### src/rtl/alu_pkg.sv
// Shared definitions for the ALU issue controller: opcode map,
// flag bit positions and the response record layout.
package alu_pkg;

   // ALU control codes; anything above OP_LAST_LEGAL makes the ALU drive X
   localparam logic [3:0] OP_EQU        = 4'b0000;
   localparam logic [3:0] OP_LT         = 4'b0001;
   localparam logic [3:0] OP_LTU        = 4'b0010;
   localparam logic [3:0] OP_GT         = 4'b0011;
   localparam logic [3:0] OP_GTU        = 4'b0100;
   localparam logic [3:0] OP_ADD        = 4'b0101;
   localparam logic [3:0] OP_ADDC       = 4'b0110;
   localparam logic [3:0] OP_SUB        = 4'b0111;
   localparam logic [3:0] OP_SUBB       = 4'b1000;
   localparam logic [3:0] OP_OR         = 4'b1001;
   localparam logic [3:0] OP_XOR        = 4'b1010;
   localparam logic [3:0] OP_NOR        = 4'b1011;
   localparam logic [3:0] OP_NOT        = 4'b1100;
   localparam logic [3:0] OP_AND        = 4'b1101;
   localparam logic [3:0] OP_LAST_LEGAL = 4'b1101;

   // Bit positions inside the 4-bit response flag field
   localparam int FLG_ZERO  = 0;
   localparam int FLG_NEG   = 1;
   localparam int FLG_OVF   = 2;
   localparam int FLG_CARRY = 3;

   // Response record for the default 32-bit data / 4-bit tag configuration
   typedef struct packed {
      logic [31:0] data;
      logic [3:0]  flags;
      logic [3:0]  tag;
      logic        err;
   } alu_rsp_t;

endpackage

### src/rtl/alu_rsp_fifo.sv
// Synchronous first-word-fall-through FIFO holding ALU responses.
// The head entry is visible on rd_data whenever valid is high; the output
// reads as zero while empty so nothing stale leaks out after a reset.
module alu_rsp_fifo
   import alu_pkg::*;
#(
   parameter int WIDTH = 41,
   parameter int DEPTH = 4
) (
   input  logic                     clk,
   input  logic                     rst,
   input  logic                     wr_en,
   input  logic [WIDTH-1:0]         wr_data,
   input  logic                     rd_en,
   output logic [WIDTH-1:0]         rd_data,
   output logic                     valid,
   output logic [$clog2(DEPTH):0]   count
);

   localparam int AW = $clog2(DEPTH);

   logic [WIDTH-1:0] mem_r [DEPTH];
   logic [AW-1:0]    wr_ptr_r;
   logic [AW-1:0]    rd_ptr_r;
   logic [AW:0]      count_r;
   logic             rd_fire_s;
   logic             wr_fire_s;

   // Qualify pushes and pops so the FIFO can never overflow or underflow
   always_comb begin
      rd_fire_s = 1'b0;
      wr_fire_s = 1'b0;
      if (count_r != (AW+1)'(0)) begin
         rd_fire_s = rd_en;
      end else begin
         rd_fire_s = 1'b0;
      end
      if ((count_r < (AW+1)'(DEPTH)) || rd_fire_s) begin
         wr_fire_s = wr_en;
      end else begin
         wr_fire_s = 1'b0;
      end
   end

   // Pointer and occupancy bookkeeping; pointers wrap naturally at DEPTH
   always_ff @(posedge clk) begin
      if (rst) begin
         wr_ptr_r <= '0;
         rd_ptr_r <= '0;
         count_r  <= '0;
      end else begin
         if (wr_fire_s) begin
            wr_ptr_r <= wr_ptr_r + AW'(1);
         end
         if (rd_fire_s) begin
            rd_ptr_r <= rd_ptr_r + AW'(1);
         end
         case ({wr_fire_s, rd_fire_s})
            2'b10:   count_r <= count_r + (AW+1)'(1);
            2'b01:   count_r <= count_r - (AW+1)'(1);
            default: count_r <= count_r;
         endcase
      end
   end

   // Storage array; contents need no reset because reads are gated by valid
   always_ff @(posedge clk) begin
      if (wr_fire_s && !rst) begin
         mem_r[wr_ptr_r] <= wr_data;
      end
   end

   assign valid   = (count_r != (AW+1)'(0));
   assign count   = count_r;
   assign rd_data = valid ? mem_r[rd_ptr_r] : '0;

endmodule

### src/rtl/alu_issue_ctrl.sv
// Issue/capture controller wrapped around the combinational 32-bit ALU.
// Commands are registered onto the ALU ports, the ALU result is captured
// one cycle later into a response FIFO, and responses drain in order.
module alu_issue_ctrl
   import alu_pkg::*;
#(
   parameter int BITS_SIZE  = 32,
   parameter int CNTRL_SIZE = 4,
   parameter int TAG_W      = 4,
   parameter int RSP_DEPTH  = 4,
   parameter int CNT_W      = 16
) (
   input  logic                  clk,
   input  logic                  rst,
   input  logic                  cmd_valid,
   output logic                  cmd_ready,
   input  logic [CNTRL_SIZE-1:0] cmd_op,
   input  logic [BITS_SIZE-1:0]  cmd_a,
   input  logic [BITS_SIZE-1:0]  cmd_b,
   input  logic                  cmd_cin,
   input  logic [TAG_W-1:0]      cmd_tag,
   output logic [BITS_SIZE-1:0]  alu_a,
   output logic [BITS_SIZE-1:0]  alu_b,
   output logic [CNTRL_SIZE-1:0] alu_cntrl,
   output logic                  alu_cin,
   input  logic [BITS_SIZE-1:0]  alu_out,
   input  logic                  alu_zero,
   input  logic                  alu_ovf,
   input  logic                  alu_neg,
   input  logic                  alu_carry,
   output logic                  rsp_valid,
   input  logic                  rsp_ready,
   output logic [BITS_SIZE-1:0]  rsp_data,
   output logic [3:0]            rsp_flags,
   output logic [TAG_W-1:0]      rsp_tag,
   output logic                  rsp_err,
   output logic [CNT_W-1:0]      op_count,
   output logic [CNT_W-1:0]      err_count
);

   localparam int RSP_W = BITS_SIZE + 4 + TAG_W + 1;
   localparam int CW    = $clog2(RSP_DEPTH) + 1;

   logic                  issue_vld_r;
   logic [TAG_W-1:0]      issue_tag_r;
   logic                  issue_err_r;
   logic [BITS_SIZE-1:0]  alu_a_r;
   logic [BITS_SIZE-1:0]  alu_b_r;
   logic [CNTRL_SIZE-1:0] alu_cntrl_r;
   logic                  alu_cin_r;
   logic [CNT_W-1:0]      op_count_r;
   logic [CNT_W-1:0]      err_count_r;

   logic [CW-1:0]         fifo_count_s;
   logic [CW:0]           occupancy_s;
   logic                  cmd_ready_s;
   logic                  accept_s;
   logic                  illegal_s;
   logic [3:0]            flags_s;
   logic [RSP_W-1:0]      wr_data_s;
   logic [RSP_W-1:0]      rd_data_s;
   logic                  fifo_valid_s;
   logic                  rd_en_s;

   // Admission: only accept when the FIFO plus the in-flight op leave a free slot
   always_comb begin
      occupancy_s = {1'b0, fifo_count_s} + (CW+1)'(issue_vld_r);
      cmd_ready_s = !rst && (occupancy_s < (CW+1)'(RSP_DEPTH));
      accept_s    = cmd_valid && cmd_ready_s;
      illegal_s   = (cmd_op > CNTRL_SIZE'(OP_LAST_LEGAL));
   end

   // Issue register: drive the ALU for exactly one cycle per accepted command,
   // parking it on EQU with zero operands when idle or for illegal codes
   always_ff @(posedge clk) begin
      if (rst) begin
         issue_vld_r <= 1'b0;
         issue_tag_r <= '0;
         issue_err_r <= 1'b0;
         alu_a_r     <= '0;
         alu_b_r     <= '0;
         alu_cntrl_r <= '0;
         alu_cin_r   <= 1'b0;
      end else if (accept_s) begin
         issue_vld_r <= 1'b1;
         issue_tag_r <= cmd_tag;
         issue_err_r <= illegal_s;
         alu_a_r     <= cmd_a;
         alu_b_r     <= cmd_b;
         alu_cntrl_r <= illegal_s ? CNTRL_SIZE'(OP_EQU) : cmd_op;
         alu_cin_r   <= cmd_cin;
      end else begin
         issue_vld_r <= 1'b0;
         issue_tag_r <= '0;
         issue_err_r <= 1'b0;
         alu_a_r     <= '0;
         alu_b_r     <= '0;
         alu_cntrl_r <= '0;
         alu_cin_r   <= 1'b0;
      end
   end

   // Capture: build the response entry from the ALU outputs, or an error record
   always_comb begin
      flags_s            = 4'b0000;
      flags_s[FLG_ZERO]  = alu_zero;
      flags_s[FLG_NEG]   = alu_neg;
      flags_s[FLG_OVF]   = alu_ovf;
      flags_s[FLG_CARRY] = alu_carry;
      wr_data_s          = '0;
      if (issue_err_r) begin
         wr_data_s = {{BITS_SIZE{1'b0}}, 4'b0000, issue_tag_r, 1'b1};
      end else begin
         wr_data_s = {alu_out, flags_s, issue_tag_r, 1'b0};
      end
   end

   // Accepted / illegal command counters, saturating at all-ones
   always_ff @(posedge clk) begin
      if (rst) begin
         op_count_r  <= '0;
         err_count_r <= '0;
      end else if (accept_s) begin
         if (op_count_r != {CNT_W{1'b1}}) begin
            op_count_r <= op_count_r + CNT_W'(1);
         end
         if (illegal_s && (err_count_r != {CNT_W{1'b1}})) begin
            err_count_r <= err_count_r + CNT_W'(1);
         end
      end
   end

   assign rd_en_s = fifo_valid_s && rsp_ready;

   alu_rsp_fifo #(
      .WIDTH (RSP_W),
      .DEPTH (RSP_DEPTH)
   ) u_rsp_fifo (
      .clk     (clk),
      .rst     (rst),
      .wr_en   (issue_vld_r),
      .wr_data (wr_data_s),
      .rd_en   (rd_en_s),
      .rd_data (rd_data_s),
      .valid   (fifo_valid_s),
      .count   (fifo_count_s)
   );

   assign cmd_ready = cmd_ready_s;
   assign alu_a     = alu_a_r;
   assign alu_b     = alu_b_r;
   assign alu_cntrl = alu_cntrl_r;
   assign alu_cin   = alu_cin_r;
   assign rsp_valid = fifo_valid_s;
   assign {rsp_data, rsp_flags, rsp_tag, rsp_err} = rd_data_s;
   assign op_count  = op_count_r;
   assign err_count = err_count_r;

endmodule

### config.mk
export PLATFORM = asap7
export DESIGN_NAME = alu_issue_ctrl
export DESIGN_NICKNAME = d
export VERILOG_FILES = /design/src/rtl/alu_pkg.sv /design/src/rtl/alu_rsp_fifo.sv /design/src/rtl/alu_issue_ctrl.sv
export SDC_FILE = /design/constraint.sdc
export NUM_CORES = 1
export LEC_CHECK = 0
export ABC_AREA = 1
export BUFFER_PORTS_ARGS = -buffer_cell BUFx2_ASAP7_75t_R
export CORE_UTILIZATION = 51
export CORNER = TC
export DETAILED_ROUTE_END_ITERATION = 8
export GPL_TIMING_DRIVEN = 0
export HOLD_SLACK_MARGIN = 8.0
export PLACE_DENSITY_LB_ADDON = 0.12
export SYNTH_ARGS = -nofsm -noshare
export SYNTH_HDL_FRONTEND = slang
export SYNTH_HIERARCHICAL = 1
export SYNTH_MINIMUM_KEEP_SIZE = 0
export SYNTH_SLANG_ARGS = --single-unit
### constraint.sdc
# times in ps, capacitances in fF
create_clock -name clk -period 353 [get_ports clk]
set_clock_uncertainty 15 [all_clocks]
set_input_delay 35.3 -clock clk [delete_from_list [all_inputs] [get_ports clk]]
set_output_delay 35.3 -clock clk [all_outputs]
set_load 2 [all_outputs]
==> impl_results.md, run 1 <==
- Status: complete, but fails checks
- Failing checks: setup timing
- Worst r2r src: u_rsp_fifo/count[1]$_SDFFE_PP0P_
- Cell Area, Synth: 179.7 sq um
- Setup_tns: -1181 ps
- R2R Setup Slk: -12 ps
- RD Place Congestion: 0.5762
- Worst Path Arrival: 429 ps
- Syn_area_per_cell: 0.1321 sq um
- Total Routing Usage GR: 13.23%
- Die Wd: 20.77 microns
- Predominant post-synthesis flop cell: DFFHQNx1
- Most common cell after layout, fill and taps aside: BUFx2
- Reg clk slew, reported paths: 19 ps
- Post-Layout Cell Count: 2319
- Clock Latency Late Sink: 97 ps
- Vias per cell: 6.931
- Synth top area share: 45.44%
- CTS Buf Count: 35
- Pwr Density: 11150 mW/mm^2
- Fin. Hold Viols: 0
- Post-DP HPWL: 2.764 mm
- Placed instance area: 206.9 sq um
- Fin crit period: 365.1 ps
- H-tree depth: 2
- Initial detailed-routing violation count: 258
- DRC Markers: 0
- Drt pass-1 iters: 4
- Post-route cell area: 259.1 sq um
- Synth Register Bits: 280
- Area delta synth->final: 44.19%
- Initial Utilization: 51.47%
- Root buffer cell: BUFx4
- Worst Tran Pin Value: 73.37 ps
- Wire per inst: 2.440 microns
- Main area contributors after synthesis: DFFHQNx1, OA21x2, NAND2x1
- Port Buffers: 255
- Synth Net Count: 1473
- Die Height: 20.77 microns
- Number of fill cells: 1637
- Final setup violation count: 181
- Crit Path Class: reg -> reg
- CORE AREA: 349.1 sq um
- Syn Inst Count: 1360
- Wire length on M4: 650 microns
- CP Launch Type: flip-flop
- Crit path to: u_rsp_fifo/mem_r[2][9]$_DFFE_PP_
- Final core occ: 74.22%
- Share of cells above drive strength 1: 57.73%
- CP required: 417 ps
- Place WS: -55.82 ps
- Max-slew violations: 0
- Largest net degree at the start of global routing: 13
- Reg2reg path depth: 12
- Sequential fraction of the synthesis area: 45.44%
- Maximum VDD drop: 0.003754 V
- First-pass GRT wire length: 7.368 mm
- Vias: 16070
- Max-Cap Viols: 0
- Highest Clock Rate: 2739 MHz
- R2r endpoint: u_rsp_fifo/mem_r[2][9]$_DFFE_PP_
- Final worst slack: -12.11 ps
- Crit share post-route: 103.4%
- Vias in the first global route: 14510
- Commonest cells after routing, fill and taps aside: BUFx2, DFFHQNx1, OA21x2
- Async set or reset register ratio after synthesis: 0%
- IO Pins: 257
- CTS tree: built
- Area leader, netlist: DFFHQNx1
- RSZ-0062 raised after global routing: true
- Worst hold path type: in -> reg
- Antenna diodes: 0
- DR WL M3: 2.808 mm
- Dpl cells: 1753
- Num Clock Sinks: 280
- Fin nets: 2273
- Wire length on M2: 1.760 mm
- Leak Pwr: 268.9 nW
- Setup crit end kind: flip-flop
- GRT Residual Overflow: 0
- Max-Slew Margin vs Limit: 77.07%
- Die ar.: 431.4 sq um
- CP max FO: 8
- YS warnings: 33
- DRT Wirelength: 5.658 mm
- Crit path launch: u_rsp_fifo/count[1]$_SDFFE_PP0P_
- Routed Antenna Nets: 0
- Clock tree buffer depth: 3
- Post-synth cell types: 28
- Row count: 69
==> how the worst min path moves through the flow <==
stage	startpoint	endpoint	slack, ps	cells past startpoint
floorplan	cmd_op[0]	alu_cntrl[0]$_SDFF_PP0_	23	1
global placement	err_count[15]$_SDFFE_PP0P_	err_count[15]$_SDFFE_PP0P_	39	1
detailed placement	err_count[15]$_SDFFE_PP0P_	err_count[15]$_SDFFE_PP0P_	39	1
CTS	cmd_a[5]	alu_a[5]$_SDFF_PP0_	-12	5
global route	cmd_a[3]	alu_a[3]$_SDFF_PP0_	5	6
finish	cmd_a[3]	alu_a[3]$_SDFF_PP0_	10	6
==> flip-flops by register name, summed over array words and instances, names as in the netlist, named ones only <==
name                 flops
op_count                16
u_rsp_fifo/rd_ptr_r      2
alu_cin                  1
issue_err_r              1
alu_b                   32
u_rsp_fifo/wr_ptr_r      2
alu_cntrl                4
err_count               16
issue_tag_r              4
issue_vld_r              1
u_rsp_fifo/mem_r       164
u_rsp_fifo/count         3
alu_a                   32
==> power by group <==
part / internal [W] / leakage (nW) / switching, W
combinational: 0.000465 / 195 / 0.000325
sequential: 0.00118 / 62.0 / 0.000110
clock: 0.000456 / 11.6 / 0.000350
total: 0.00210 / 269 / 0.000785
==> stage by stage <==
| step | hold slack [ps] | total power, W |
|---|---|---|
| detailed placement | 39.36 | 0.001957 |
| finish | 10.28 | 0.002890 |
| global placement | 38.78 | 0.001952 |
| CTS | -11.97 | 0.002821 |
| floorplan | 22.87 | 0.001824 |
| global route | 5.469 | 0.002956 |
==> synth_stat cells (2+ instances only) <==
library cell	n
BUFx4f	2
NOR2x1	44
AOI21x1	70
BUFx12f	4
OAI21x1	25
OA21x2	174
NAND2x1	198
NAND2x2	5
INVx1	122
BUFx3	18
BUFx6f	16
AND2x2	50
INVx3	5
AND3x1	82
NAND3x1	7
BUFx2	52
NOR3x1	3
OR3x1	6
NOR2x2	6
XOR2x2	13
AO21x1	172
DFFHQNx1	280
==> routing by layer <==
layer,GRT usage (%),vias to the layer above,part of all wire [%]
M4,4.862,329,11
M2,27.51,8424,31
M1,-,6022,-
M3,28.16,1278,50
M7,0,-,0.53
M6,0,10,0.088
M5,3.743,10,7.1
==> layout make-up <==
class	instances	area (sq um)	area share (%)
tap	138	4.024	1.553
timing repair buffer	762	58.32	22.51
inverter	128	5.876	2.268
clock buffer	57	8.661	3.343
sequential	280	81.68	31.53
clock inverter	1	0.07290	0.02814
buffer	92	12.17	4.699
multi-input combinational	860	88.19	34.04
timing repair inverter	1	0.08748	0.03376
==> cells by family (layout without fill, tap and decap cells) <==
logic type / count (synthesis) / after routing / share of synthesized area, %
buffers and inverters: 220 / 1041 / 8.204
AND/OR/NAND/NOR: 404 / 404 / 20.59
XOR/XNOR: 14 / 14 / 1.250
flip-flops: 280 / 280 / 45.44
AO/OA/AOI/OAI: 442 / 442 / 24.52
==> worst max-delay path, cell delays in order (launching register included) <==
cell and delay, ps:
DFFHQNx2 66, NAND2x2 21, NOR2x2 20, BUFx6f 24, INVx4 7, AND2x4 17, OA21x2 25, NAND2x2 12
OR3x1 34, BUFx10 32, BUFx12f 28, NAND2x2 10, OA21x2 22
==> timing repair <==
action	4_1_cts	5_1_grt
resized for setup	71	77
hold buffers	368	97
endpoints found under the hold margin	249	55
pin swaps	7	7
endpoints found under the setup margin	208	199
cloned	7	9
setup buffers	14	13
No activity file was read; power rests on OpenSTA's default activity.
==> inputs of run 2 (changes only) <==
--- a/config.mk
+++ b/config.mk
@@ -7,7 +7,7 @@
 export LEC_CHECK = 0
 export ABC_AREA = 1
 export BUFFER_PORTS_ARGS = -buffer_cell BUFx2_ASAP7_75t_R
-export CORE_UTILIZATION = 51
+export CORE_UTILIZATION = 35
 export CORNER = TC
 export DETAILED_ROUTE_END_ITERATION = 8
 export GPL_TIMING_DRIVEN = 0
==> run 2 against run 1 <==
  * The flow still finishes with violations (setup timing)
  * Clock-buffer cell count fell by 31
  * Worst setup slack improved by 1.6 ps
  * Sequential power barely moved
  * Via count fell by 10%
  * Largest cell class unchanged
  * Largest power group unchanged
==> impl_results.md, run 2 (synthesis results as in run 1) <==
- Pwr Density: 11310 mW/mm^2
- Crit path to: u_rsp_fifo/mem_r[1][16]$_DFFE_PP_
- Total Routing Usage GR: 9.739%
- Initial Utilization: 35.44%
- Worst hold path type: in -> reg
- Vias per cell: 6.483
- Status: complete, but fails checks
- DRT Wirelength: 5.029 mm
- Share of cells above drive strength 1: 56.48%
- Die ar.: 608.0 sq um
- Leak Pwr: 266.1 nW
- Max-Cap Viols: 0
- M4 Use GR: 3.573%
- GRT Residual Overflow: 0
- Largest register FFs: 164
- Busiest grt layer: M2
- First-pass GRT wire length: 7.595 mm
- Wire per inst: 2.260 microns
- CORE AREA: 507.0 sq um
- Routed Antenna Nets: 0
- Num Clock Sinks: 280
- CTS tree: built
- Worst Path Arrival: 420 ps
- Fin crit period: 363.5 ps
- Worst hold slack: 10.74 ps
- CP max FO: 8
- Setup crit end kind: flip-flop
- Most common cell after layout, fill and taps aside: BUFx2
- Commonest cells after routing, fill and taps aside: BUFx2, DFFHQNx1, OA21x2
- Antenna diodes: 0
- Clock tree buffer depth: 3
- RD Place Congestion: 0.5540
- Failing checks: setup timing
- DRC Markers: 0
- Post-DP HPWL: 3.135 mm
- CP required: 409 ps
- Drt pass-1 iters: 4
- Vias: 14430
- Root buffer cell: BUFx8
- Place WS: -62.24 ps
- Largest net degree at the start of global routing: 24
- Largest Register: u_rsp_fifo/mem_r
- Area delta synth->final: 41.62%
- Fin nets: 2160
- Grt M3 use: 20.40%
- Row count: 83
- Max-Slew Margin vs Limit: 78.78%
- Crit path launch: u_rsp_fifo/count[1]$_SDFFE_PP0P_
- Highest Clock Rate: 2751 MHz
- Worst r2r src: u_rsp_fifo/count[1]$_SDFFE_PP0P_
- Clock Latency Late Sink: 89 ps
- Reg2reg path depth: 12
- M2 Usage GRT: 21.14%
- Final setup violation count: 152
- Die Height: 24.66 microns
- Fin. Hold Viols: 0
- CP Launch Type: flip-flop
- RSZ-0062 raised after global routing: true
- Crit Path Class: reg -> reg
- Final worst slack: -10.49 ps
- Crit share post-route: 103.0%
- Port Buffers: 255
- CTS Buf Count: 18
- Initial detailed-routing violation count: 109
- Vias in the first global route: 14060
- Max-slew violations: 0
- R2r endpoint: u_rsp_fifo/mem_r[1][16]$_DFFE_PP_
- H-tree depth: 1
- R2R Setup Slk: -10 ps
- IO Pins: 257
- Reg clk slew, reported paths: 17 ps
- Maximum VDD drop: 0.004337 V
- Die Wd: 24.66 microns
- Worst Tran Pin Value: 67.89 ps
## run 2: cell count changes in the layout (fill, tap and decap cells not counted), moves of 2 or more
cell     before  now
BUFx8        31    3
BUFx3        67   65
BUFx4         5    0
NAND2x2      87  111
INVx5         0    2
BUFx2       738  632
NAND2x1     116   92
BUFx12f      28   30
BUFx4f       14   11
BUFx16f       0   16
## run 2: area by class of cell
type,instances,area [sq um]
timing repair buffer,668,52.11
multi-input combinational,860,89.61
tap,166,4.841
clock inverter,6,1.021
fill,2427,252.6
buffer,91,12.10
clock buffer,26,7.203
inverter,128,5.890
sequential,280,81.69
## run 2: worst min path at each step
stage | from | endpoint | slack (ps) | depth (start not counted)
4_1_cts | cmd_tag[3] | issue_tag_r[3]$_SDFF_PP0_ | -2 | 5
3_5_place_dp | err_count[15]$_SDFFE_PP0P_ | err_count[15]$_SDFFE_PP0P_ | 39 | 1
5_1_grt | alu_neg | u_rsp_fifo/mem_r[2][6]$_DFFE_PP_ | 8 | 5
6_report | alu_neg | u_rsp_fifo/mem_r[2][6]$_DFFE_PP_ | 11 | 5
3_3_place_gp | err_count[15]$_SDFFE_PP0P_ | err_count[15]$_SDFFE_PP0P_ | 39 | 1
2_1_floorplan | cmd_op[0] | alu_cntrl[0]$_SDFF_PP0_ | 23 | 1
## run 2: power breakdown
group	internal [W]	leakage, nW	total (W)	switching, W
registers	0.00118	62.1	0.00130	0.000119
clock network	0.000441	11.9	0.000802	0.000361
logic	0.000462	192	0.000775	0.000313
total	0.00209	266	0.00288	0.000793
## run 2: through the flow
step	cells	cell area, sq um	power [W]	TNS [ps]	util, %
after CTS	2205	248.1	0.002843	-486.7	48.92
after detailed placement	1781	207.7	0.001964	-9409	40.97
final	2225	254.5	0.002878	-765.2	50.19
after floorplan	1360	184.3	0.001824	-3850	-
after global placement	1781	207.7	0.001961	-9148	40.97
after global routing	2225	254.5	0.002960	-2677	50.19
## run 2: what timing repair did
item / 4_1_cts / 5_1_grt
resized for setup: 85 / 113
hold buffers: 368 / 6
endpoints found under the hold margin: 238 / 8
setup buffers: 12 / 6
gates cloned: 13 / 9
endpoints found under the setup margin: 208 / 200
pin swaps: 4 / 7
## run 2: metal layers
metal / vias to the layer above / wire length [microns]
M1: 5787 / -
M7: - / 0
M4: 160 / 426
M2: 7800 / 1953
M5: 0 / 179
M3: 678 / 2469
M6: 0 / 0
## run 2: worst max-delay path, stage by stage, from the launching register on
cell and delay [ps]:
DFFHQNx2 67, NAND2x2 21, NOR2x2 16, BUFx6f 21
INVx4 7, AND2x4 19, OA21x2 26, NAND2x2 13
OR3x1 39, BUFx6f 33, BUFx12f 28, NAND2x2 10
OA21x2 23
